## src/rtl/uart_pkg.sv

```systemverilog
// Shared UART definitions: arbiter state encoding, default bit timing and frame length helper.
package uart_pkg;

  typedef enum logic [1:0] {
    StDrain,
    StIdle,
    StWaitDone
  } arb_state_e;

  localparam int unsigned DefaultClocksPerBit = 104;

  // One 10-bit frame at (cpb+1) clocks per bit, plus two clocks of slack.
  function automatic int unsigned frame_clocks(input int unsigned cpb);
    return 10 * (cpb + 1) + 2;
  endfunction

endpackage

```

## src/rtl/uart_rr_pick.sv

```systemverilog
// Combinational round-robin picker: first valid bit above the pointer, wrapping modulo NUM_REQ.
module uart_rr_pick #(
  parameter int unsigned NUM_REQ = 4,
  localparam int unsigned IdxW   = $clog2(NUM_REQ)
) (
  input  logic [NUM_REQ-1:0] i_valid,
  input  logic [IdxW-1:0]    i_ptr,
  output logic [NUM_REQ-1:0] o_grant,
  output logic [IdxW-1:0]    o_grantIdx,
  output logic               o_any
);

  always_comb begin
    logic            found;
    logic [IdxW-1:0] cand;
    found      = 1'b0;
    cand       = '0;
    o_grant    = '0;
    o_grantIdx = '0;
    for (int unsigned i = 1; i <= NUM_REQ; i++) begin
      cand = IdxW'((32'(i_ptr) + i) % NUM_REQ);
      if (!found && i_valid[cand]) begin
        found         = 1'b1;
        o_grant[cand] = 1'b1;
        o_grantIdx    = cand;
      end
    end
    o_any = found;
  end

endmodule

```

## src/rtl/uart_tx_arbiter.sv

```systemverilog
// Round-robin byte scheduler in front of a single uart_tx.
// Optional burst locking via `define UART_TX_ARBITER_LOCK_EN (adds i_reqLast).
module uart_tx_arbiter
  import uart_pkg::*;
#(
  parameter int unsigned NUM_REQ        = 4,
  parameter int unsigned CLOCKS_PER_BIT = DefaultClocksPerBit,
  parameter int unsigned DRAIN_CLOCKS   = frame_clocks(CLOCKS_PER_BIT)
) (
  input  logic                       i_clock,
  input  logic                       i_reset,
  input  logic [NUM_REQ-1:0]         i_reqValid,
  input  logic [8*NUM_REQ-1:0]       i_reqData,
`ifdef UART_TX_ARBITER_LOCK_EN
  input  logic [NUM_REQ-1:0]         i_reqLast,
`endif
  output logic [NUM_REQ-1:0]         o_reqReady,
  output logic [$clog2(NUM_REQ)-1:0] o_grantId,
  output logic                       o_busy,
  output logic                       o_txBegin,
  output logic [7:0]                 o_txData,
  input  logic                       i_txDone
);

  localparam int unsigned IdxW      = $clog2(NUM_REQ);
  localparam logic [31:0] DrainLast = 32'(DRAIN_CLOCKS - 1);

  arb_state_e         state_q;
  logic [15:0]        drain_cnt_q;
  logic [IdxW-1:0]    ptr_q;
  logic [NUM_REQ-1:0] eligible;
  logic [NUM_REQ-1:0] win_onehot;
  logic [IdxW-1:0]    win_idx;
  logic               win_any;
  logic [7:0]         win_data;
  logic               drain_done;

`ifdef UART_TX_ARBITER_LOCK_EN
  logic               lock_q;
  logic [NUM_REQ-1:0] lock_mask;

  always_comb begin
    lock_mask            = '0;
    lock_mask[o_grantId] = 1'b1;
  end

  // While locked, only the requester of the last accepted byte may win.
  assign eligible = lock_q ? (i_reqValid & lock_mask) : i_reqValid;

  always_ff @(posedge i_clock) begin
    if (i_reset) begin
      lock_q <= 1'b0;
    end else if (state_q == StIdle && win_any) begin
      lock_q <= ~i_reqLast[win_idx];
    end
  end
`else
  assign eligible = i_reqValid;
`endif

  uart_rr_pick #(
    .NUM_REQ(NUM_REQ)
  ) u_pick (
    .i_valid   (eligible),
    .i_ptr     (ptr_q),
    .o_grant   (win_onehot),
    .o_grantIdx(win_idx),
    .o_any     (win_any)
  );

  always_comb begin
    win_data = '0;
    for (int unsigned i = 0; i < NUM_REQ; i++) begin
      if (win_onehot[i]) win_data = i_reqData[8*i +: 8];
    end
  end

  // Counter saturates, so an oversized DRAIN_CLOCKS still ends the drain.
  assign drain_done = ({16'd0, drain_cnt_q} >= DrainLast) || (&drain_cnt_q);

  always_ff @(posedge i_clock) begin
    if (i_reset) begin
      state_q     <= StDrain;
      drain_cnt_q <= '0;
      ptr_q       <= IdxW'(NUM_REQ - 1);
      o_reqReady  <= '0;
      o_grantId   <= '0;
      o_busy      <= 1'b0;
      o_txBegin   <= 1'b0;
      o_txData    <= '0;
    end else begin
      o_txBegin  <= 1'b0;
      o_reqReady <= '0;
      unique case (state_q)
        StDrain: begin
          if (!(&drain_cnt_q)) drain_cnt_q <= drain_cnt_q + 16'd1;
          if (i_txDone || drain_done) begin
            state_q <= StIdle;
            o_busy  <= 1'b0;
          end else begin
            o_busy  <= 1'b1;
          end
        end
        StIdle: begin
          if (win_any) begin
            state_q    <= StWaitDone;
            o_busy     <= 1'b1;
            o_txBegin  <= 1'b1;
            o_reqReady <= win_onehot;
            o_txData   <= win_data;
            o_grantId  <= win_idx;
            ptr_q      <= win_idx;
          end
        end
        StWaitDone: begin
          if (i_txDone) begin
            state_q <= StIdle;
            o_busy  <= 1'b0;
          end
        end
        default: begin
          state_q <= StDrain;
          o_busy  <= 1'b1;
        end
      endcase
    end
  end

endmodule

```

## config.mk

```make
export PLATFORM = asap7
export DESIGN_NAME = uart_tx_arbiter
export DESIGN_NICKNAME = d
export VERILOG_FILES = /design/src/rtl/uart_pkg.sv /design/src/rtl/uart_rr_pick.sv /design/src/rtl/uart_tx_arbiter.sv
export SDC_FILE = /design/constraint.sdc
export NUM_CORES = 1
export LEC_CHECK = 0
export ABC_CLOCK_PERIOD_IN_PS = 300
export BUFFER_PORTS_ARGS = -buffer_cell BUFx2_ASAP7_75t_R
export CAP_MARGIN = 20
export CORE_MARGIN = 1
export CORE_UTILIZATION = 30
export CORNER = TC
export CTS_CLUSTER_DIAMETER = 10
export DETAILED_ROUTE_END_ITERATION = 7
export SLEW_MARGIN = 10
export SYNTH_ARGS = -nofsm -noshare
export SYNTH_HDL_FRONTEND = slang
export SYNTH_HIERARCHICAL = 1
export SYNTH_MINIMUM_KEEP_SIZE = 0
export SYNTH_SLANG_ARGS = --single-unit
```

## constraint.sdc

```tcl
# times in ps, capacitances in fF
create_clock -name i_clock -period 300 [get_ports i_clock]
set_clock_uncertainty 10 [all_clocks]
set_input_delay 30 -clock i_clock [delete_from_list [all_inputs] [get_ports i_clock]]
set_output_delay 30 -clock i_clock [all_outputs]
set_load 10 [all_outputs]
```

==> results.py, run 1 <==
metrics = {
    "finish": {
        "fin_nets": 383,
        "area_growth_syn_to_layout_pct": 30.6,
        "layout_common_cells": "68 x BUFx2, 41 x INVx1, 36 x DFFHQNx1, 27 x BUFx3, 24 x NAND2x1",
        "final_common_cell": "BUFx2",
        "num_antenna_cells": 0,
        "finalInstanceArea_um2": 40.8,
        "post_route_cells_drive_above_1_share_pct": 41.4,
        "fin_cells": 419,
    },
    "run_status": {
        "status": "completed",
    },
    "power": {
        "switchingPower_mw": 0.136,
        "intPower_mw": 0.278,
        "irDropWorstVdd_mv": 4.97,
        "power_leakage_nw": 36.6,
        "clkPwrFrac_pct": 27.9,
        "combPwrFrac_pct": 32.7,
        "power.total_mw": 0.414,
        "swShare_pct": 32.9,
        "powerDensity_nw_per_um2": 10200,
        "p_seq_share_pct": 39.4,
    },
    "timing": {
        "rsz0062_at_grt": "no",
        "slew_violations": 0,
        "period_minus_slack_ps": 290,
        "tns_ps": 0,
        "timing.final.crit_share_pct": 96.6,
        "slew_headroom_pct": 58.6,
        "setup_ws_ps": 10.1,
        "setup_violations": 0,
        "finalHoldViolCount": 0,
        "max_freq_ghz": 3.45,
        "worst_pin_slew_ps": 133,
    },
    "placed_design": {
        "gp_congestion": 0.533,
        "place_ws_ps": 5.09,
        "dp_cells": 393,
        "io_buffers": 54,
        "dp_hpwl_um": 482,
        "dpl-instance-area_um2": 37.9,
    },
    "global_route": {
        "grt_util_all_layers_pct": 5.31,
        "grt_start_max_net_pins": 18,
        "grt_pass1_vias": 2532,
        "grt-ovfl-total": 0,
        "grt_pass1_wl_um": 1050,
    },
    "flow_run": {
        "cap_violations": 0,
    },
    "critical_path": {
        "worstSetupPathType": "reg2reg",
        "required_ps": 327,
        "cp_top_family": "compound AO/OA/AOI/OAI gates",
        "critical_path_buf_inv_count": 1,
        "critPathMostFrequentCell": "AO21x1",
        "arrival_ps": 317,
        "end_kind": "register",
        "reg2reg_slack_ps": 10,
        "reg2reg_depth": 7,
        "slowest_stage": "DFFHQNx1",
        "slowest_delay_ps": 60,
        "reg2reg_from": "ptr_q[1]",
        "r2r-end": "o_txData[0]",
        "path_max_fanout": 8,
        "crit_path_cell_trace": "INVx1 -> OA211x2 -> OA31x2 -> OR3x1 -> AO21x1 -> AO21x1 -> AOI221x1",
        "startpoint_type": "register",
        "cp-startpoint": "ptr_q[1]",
    },
    "cts": {
        "htree_levels": 2,
        "clk_path_buf_depth": 2,
        "root_buffer": "BUFx2",
        "cts_resized": 0,
        "cts_buffers": 5,
        "cts_tree": "done",
        "clk_latency_ps": 54,
        "cts_sinks": 36,
        "clk_pin_slew_worst_paths_ps": 39,
    },
    "route": {
        "wirelength_um": 698,
        "ant_nets": 0,
        "wl_per_cell_um": 1.67,
        "initialDrtViolationCount": 35,
        "viasPerCell": 6.28,
        "wl_m4_um": 79,
        "firstDrtPassIters": 2,
        "drt-m2-wl_um": 270,
        "route.vias.total": 2630,
        "drc": 0,
        "wl_m3_um": 306,
    },
    "floorplan": {
        "dieHeight_um": 12.2,
        "rows": 37,
        "die_x_um": 12.2,
        "die_area_um2": 149,
        "coreArea_um2": 101,
        "start_util_pct": 30.8,
        "io_pins": 55,
    },
    "synth": {
        "synth_cells": 259,
        "synth_compound_area_share_pct": 31.2,
        "syn-num-nets": 298,
        "avgSynthCellArea_um2": 0.121,
        "synth_adder_area_share_pct": 0,
        "synthSimpleGateAreaFrac_pct": 24.0,
        "synthXorXnorAreaFrac_pct": 0.513,
        "syn_area_um2": 31.2,
        "ys_seq_area_share_pct": 33.6,
        "ys_ff_latch": 36,
        "synth_cell_types": 31,
        "ys_warn_count": 33,
        "synth_comb_area_leader": "compound AO/OA/AOI/OAI gates",
    },
    "hold_path": {
        "hold_depth": 3,
        "worstHoldEndpoint": "drain_cnt_q[15]",
        "hp-start": "i_reset",
        "hp-class": "in2reg",
    },
}
[synthesized netlist by cell type, drive strengths merged]
cell | n | area share, %
AOI221 | 8 | 5.2
AND2 | 7 | 2.0
XOR2 | 1 | 0.51
OR2 | 7 | 2.1
OA21 | 9 | 2.9
OA211 | 10 | 3.7
AND4 | 3 | 0.98
AOI211 | 2 | 1.1
NOR3 | 1 | 0.51
OAI21 | 13 | 4.9
AO221 | 2 | 0.93
NOR2 | 4 | 1.1
INV | 42 | 5.9
BUF | 17 | 4.7
OA31 | 2 | 1.4
NAND2 | 24 | 6.7
AND5 | 1 | 0.37
AND3 | 8 | 2.3
OR5 | 1 | 0.37
AO21 | 22 | 6.2
OR4 | 6 | 2.0
AOI21 | 13 | 4.9
DFFHQN | 36 | 34
OR3 | 20 | 5.6
[layer usage]
metal / global-route usage [%] / up-vias / share of wire [%]
M5: 2.85 / 0 / 6.0
M4: 1.63 / 47 / 11
M2: 11.4 / 1344 / 39
M1: - / 1064 / -
M7: 0 / - / 0
M6: 0 / 0 / 0
M3: 10.2 / 175 / 44
[sequential cells by signal (all words and copies together) (netlist names)]
signal       cells
drain_cnt_q     16
o_busy           1
o_grantId        2
o_reqReady       4
o_txBegin        1
o_txData         8
ptr_q            2
state_q          2
[layout make-up]
type	instances	area, um2
fill	516	60.6
multi-input combinational	167	18.0
sequential	36	10.5
timing repair buffer	92	7.25
tap	74	2.16
inverter	42	1.85
clock buffer	7	1.01
clock inverter	1	0.0729
[worst register-to-register path: stages (launching register included)]
cell and delay, ps:
DFFHQNx1 60, INVx1 21, OA211x2 48, OA31x2 40, OR3x1 38, AO21x1 21
AO21x1 21, AOI221x1 15
[stage by stage]
stage / hold slack, ps / util (%)
floorplan: 33.3 / -
global placement: 48.1 / 37.4
detailed placement: 48.7 / 37.4
CTS: 2.41 / 39.5
global route: 1.70 / 40.2
finish: 2.67 / 40.2
[power by group through the flow]
stage               clock network [mW]  registers (mW)  logic (mW)
floorplan                            0           0.170       0.100
global placement                     0           0.170       0.125
detailed placement                   0           0.170       0.126
CTS                              0.118           0.163       0.130
global route                     0.123           0.164       0.141
finish                           0.116           0.163       0.135
[cells by family after synthesis]
family                    Yosys count
xor gates and xnor gates            1
and+or+nand+nor                    82
AOI/OAI and AO/OA                  81
DFF                                36
buffers and inverters              59
[repair_timing]
| action | 4_1_cts | 5_1_grt |
|---|---|---|
| setup endpoints to repair | 7 | 8 |
| setup buffers | 2 | 4 |
| hold endpoints to repair | 9 | 0 |
| cloned | 1 | 2 |
| pin swaps | 1 | 1 |
| hold buffers | 9 | 0 |
[worst max-delay path by stage]
| stage | endpoint | slack, ps | cells after the start |
|---|---|---|---|
| after CTS | o_txData[1] | 1 | 8 |
| after detailed placement | o_txData[7] | 5 | 8 |
| after global routing | o_txData[4] | 0.2 | 8 |
| after global placement | o_txData[7] | 9 | 8 |
| after floorplan | o_txData[7] | -3 | 10 |
| final | o_txData[0] | 10 | 7 |
Power figures use the tool's default switching activity.
==> run 2, diff against run 1 <==
Settings changed: SYNTH_HIERARCHICAL 1 to not set, SYNTH_MINIMUM_KEEP_SIZE 0 to not set.
==> run 2 against run 1 <==
Hold slack better by 2.8 ps; cell area fell by 10%; cell count shrank 11%; synthesized cell count is 14% lower; count of clock-buffer cells in the layout is the same; critical endpoint is now drain_cnt_q[12]; first-iteration DRC count fell by 17%; largest cell class unchanged; wire length decreased by 14%; fmax is 2.4% higher; sequential cell count did not move; via count decreased by 13%; sequential power barely moved; highest routed layer unchanged; sequential share of layout area rose by 3.0 points.
==> results.py, run 2 <==
metrics = {
    "run_status": {
        "status": "completed",
    },
    "finish": {
        "regMostFlops": "drain_cnt_q",
        "largest_register_ffs": 16,
        "area_growth_syn_to_layout_pct": 29.6,
        "final_common_cell": "BUFx2",
        "top_regs": "drain_cnt_q: 16 flops, o_txData: 8 flops, o_reqReady: 4 flops",
        "post_route_cells_drive_above_1_share_pct": 51.2,
        "layout_common_cells": "70 x BUFx2, 36 x DFFHQNx1, 26 x OA21x2, 25 x INVx1, 20 x BUFx3",
        "n_fill_cell": 472,
        "seqCellArea_um2": 10.5,
        "multiInputGateArea_um2": 15.4,
        "fin_nets": 339,
        "fin_cells": 371,
        "num_antenna_cells": 0,
    },
    "synth": {
        "synth_cell_types": 26,
        "ys_async_sr_fraction_pct": 0,
        "ys_warn_count": 1,
        "avgSynthCellArea_um2": 0.126,
        "synth_ff_type": "DFFHQNx1",
        "yosys.area.top_type": "DFFHQNx1",
        "netlist.area_leader.share_pct": 37.2,
        "ys_seq_area_share_pct": 37.2,
        "yosys-top-cells-area": "DFFHQNx1 37%, OA21x2 9.4%, OAI21x1 7.8%",
        "synth_cells": 224,
        "syn_area_um2": 28.2,
        "ys_ff_latch": 36,
        "synthTopCellsByCount": "36 x DFFHQNx1, 26 x OA21x2, 25 x INVx1",
        "synth_most_common_cell": "DFFHQNx1",
        "syn-num-nets": 263,
    },
    "timing": {
        "slew_headroom_pct": 68.3,
        "period_minus_slack_ps": 283,
        "slew_violations": 0,
        "timing.final.crit_share_pct": 94.4,
        "rsz0062_at_grt": "no",
        "setup_violations": 0,
        "max_freq_ghz": 3.53,
        "finalHoldViolCount": 0,
        "worst_pin_slew_ps": 101,
        "setup_ws_ps": 16.9,
        "tns_ps": 0,
    },
    "critical_path": {
        "startpoint_type": "register",
        "required_ps": 331,
        "end_kind": "register",
        "worstSetupPathType": "reg2reg",
        "arrival_ps": 314,
        "path_max_fanout": 6,
    },
    "route": {
        "wl_m3_um": 278,
        "route.vias.total": 2281,
        "drt-m2-wl_um": 234,
        "firstDrtPassIters": 4,
        "viasPerCell": 6.15,
        "initialDrtViolationCount": 29,
        "wl_per_cell_um": 1.61,
        "drc": 0,
        "wl_m4_um": 60,
        "ant_nets": 0,
        "wirelength_um": 597,
    },
    "power": {
        "switchingPower_mw": 0.122,
        "power.total_mw": 0.394,
        "combPwrFrac_pct": 29.5,
        "p_seq_share_pct": 40.7,
        "powerDensity_nw_per_um2": 10800,
        "power_leakage_nw": 34.2,
        "clkPwrFrac_pct": 29.8,
        "irDropWorstVdd_mv": 2.92,
        "swShare_pct": 31.0,
        "intPower_mw": 0.272,
    },
    "cts": {
        "cts_sinks": 36,
        "clk_path_buf_depth": 2,
        "htree_levels": 2,
        "cts_buffers": 5,
        "cts_resized": 0,
        "root_buffer": "BUFx2",
        "clk_latency_ps": 54,
        "cts_tree": "done",
        "clk_pin_slew_worst_paths_ps": 38,
    },
    "global_route": {
        "grt_util_all_layers_pct": 5.39,
        "grt_pass1_vias": 2259,
        "grt_pass1_wl_um": 966,
        "grt_start_max_net_pins": 21,
        "grt-ovfl-total": 0,
    },
    "hold_path": {
        "hp-class": "in2reg",
    },
    "placed_design": {
        "io_buffers": 54,
        "place_ws_ps": 21.3,
        "gp_congestion": 0.552,
        "dp_cells": 352,
        "dp_hpwl_um": 458,
    },
    "flow_run": {
        "cap_violations": 0,
    },
    "floorplan": {
        "die_x_um": 11.7,
        "rows": 35,
        "start_util_pct": 30.9,
        "die_area_um2": 137,
        "dieHeight_um": 11.7,
        "io_pins": 55,
        "coreArea_um2": 91.3,
    },
}
-- run 2: cell types whose count changed after synthesis, moves of 4 or more --
cell,previous run,this run
OR3x1,19,10
INVx1,41,25
AOI221x1,8,0
AO21x1,22,17
AOI21x1,13,6
OAI21x1,13,19
AO222x2,0,8
NAND2x1,24,5
OA21x2,9,26
NOR2x1,4,8
-- run 2: final cells by class --
cell class / instances / share of cell area (%)
clock buffer: 7 / 2.75
clock inverter: 1 / 0.199
inverter: 25 / 2.99
multi-input combinational: 147 / 42.1
sequential: 36 / 28.7
tap: 70 / 5.58
timing repair buffer: 85 / 17.7
-- run 2: what timing repair did --
action | in CTS | in global routing
hold buffers | 11 | 0
hold endpoints to repair | 12 | 0
setup buffers | 0 | 0
-- run 2: metrics by stage --
step	util, %	cell area [um2]	hold slack [ps]
final	40.1	36.6	5.47
after global routing	40.1	36.6	0.184
after CTS	40.1	36.6	3.89
after detailed placement	38.0	34.7	44.2
after global placement	38.0	34.7	44.4
after floorplan	-	28.2	38.6
-- run 2: cells by family after synthesis --
family	share of synthesized area, %
flip-flops	37.2
buffers and inverters	8.31
AND/OR/NAND/NOR	19.0
AO/OA/AOI/OAI	35.5
-- run 2: worst paths after layout --
kind,startpoint,endpoint,slack [ps],depth (start not counted)
hold reg to reg,drain_cnt_q[12],drain_cnt_q[12],46,1
setup / recovery,drain_cnt_q[5],drain_cnt_q[12],17,5
hold / removal,i_reqData[1],o_txData[1],5,3
setup reg to reg,drain_cnt_q[5],drain_cnt_q[12],17,5
-- run 2: power by group through the flow --
| stage | registers (mW) | clock network (mW) | logic [mW] |
|---|---|---|---|
| after detailed placement | 0.167 | 0 | 0.114 |
| after CTS | 0.161 | 0.119 | 0.117 |
| after global routing | 0.161 | 0.124 | 0.121 |
| after global placement | 0.167 | 0 | 0.114 |
| after floorplan | 0.166 | 0 | 0.0901 |
| final | 0.161 | 0.117 | 0.116 |
-- run 2: worst max-delay path: stages, from the launching register on --
cell	delay, ps
DFFHQNx1	60
OR3x1	38
OR4x1	56
OR5x1	54
OR3x1	37
AOI21x1	13
-- run 2: per-layer routing --
layer / vias to the layer above / GRT usage, % / share of wire, %
M1: 954 / - / -
M2: 1183 / 11.1 / 39
M3: 114 / 10.6 / 47
M4: 30 / 3.50 / 10
M5: 0 / 1.19 / 4.0
M6: 0 / 0 / 0
M7: - / 0 / 0
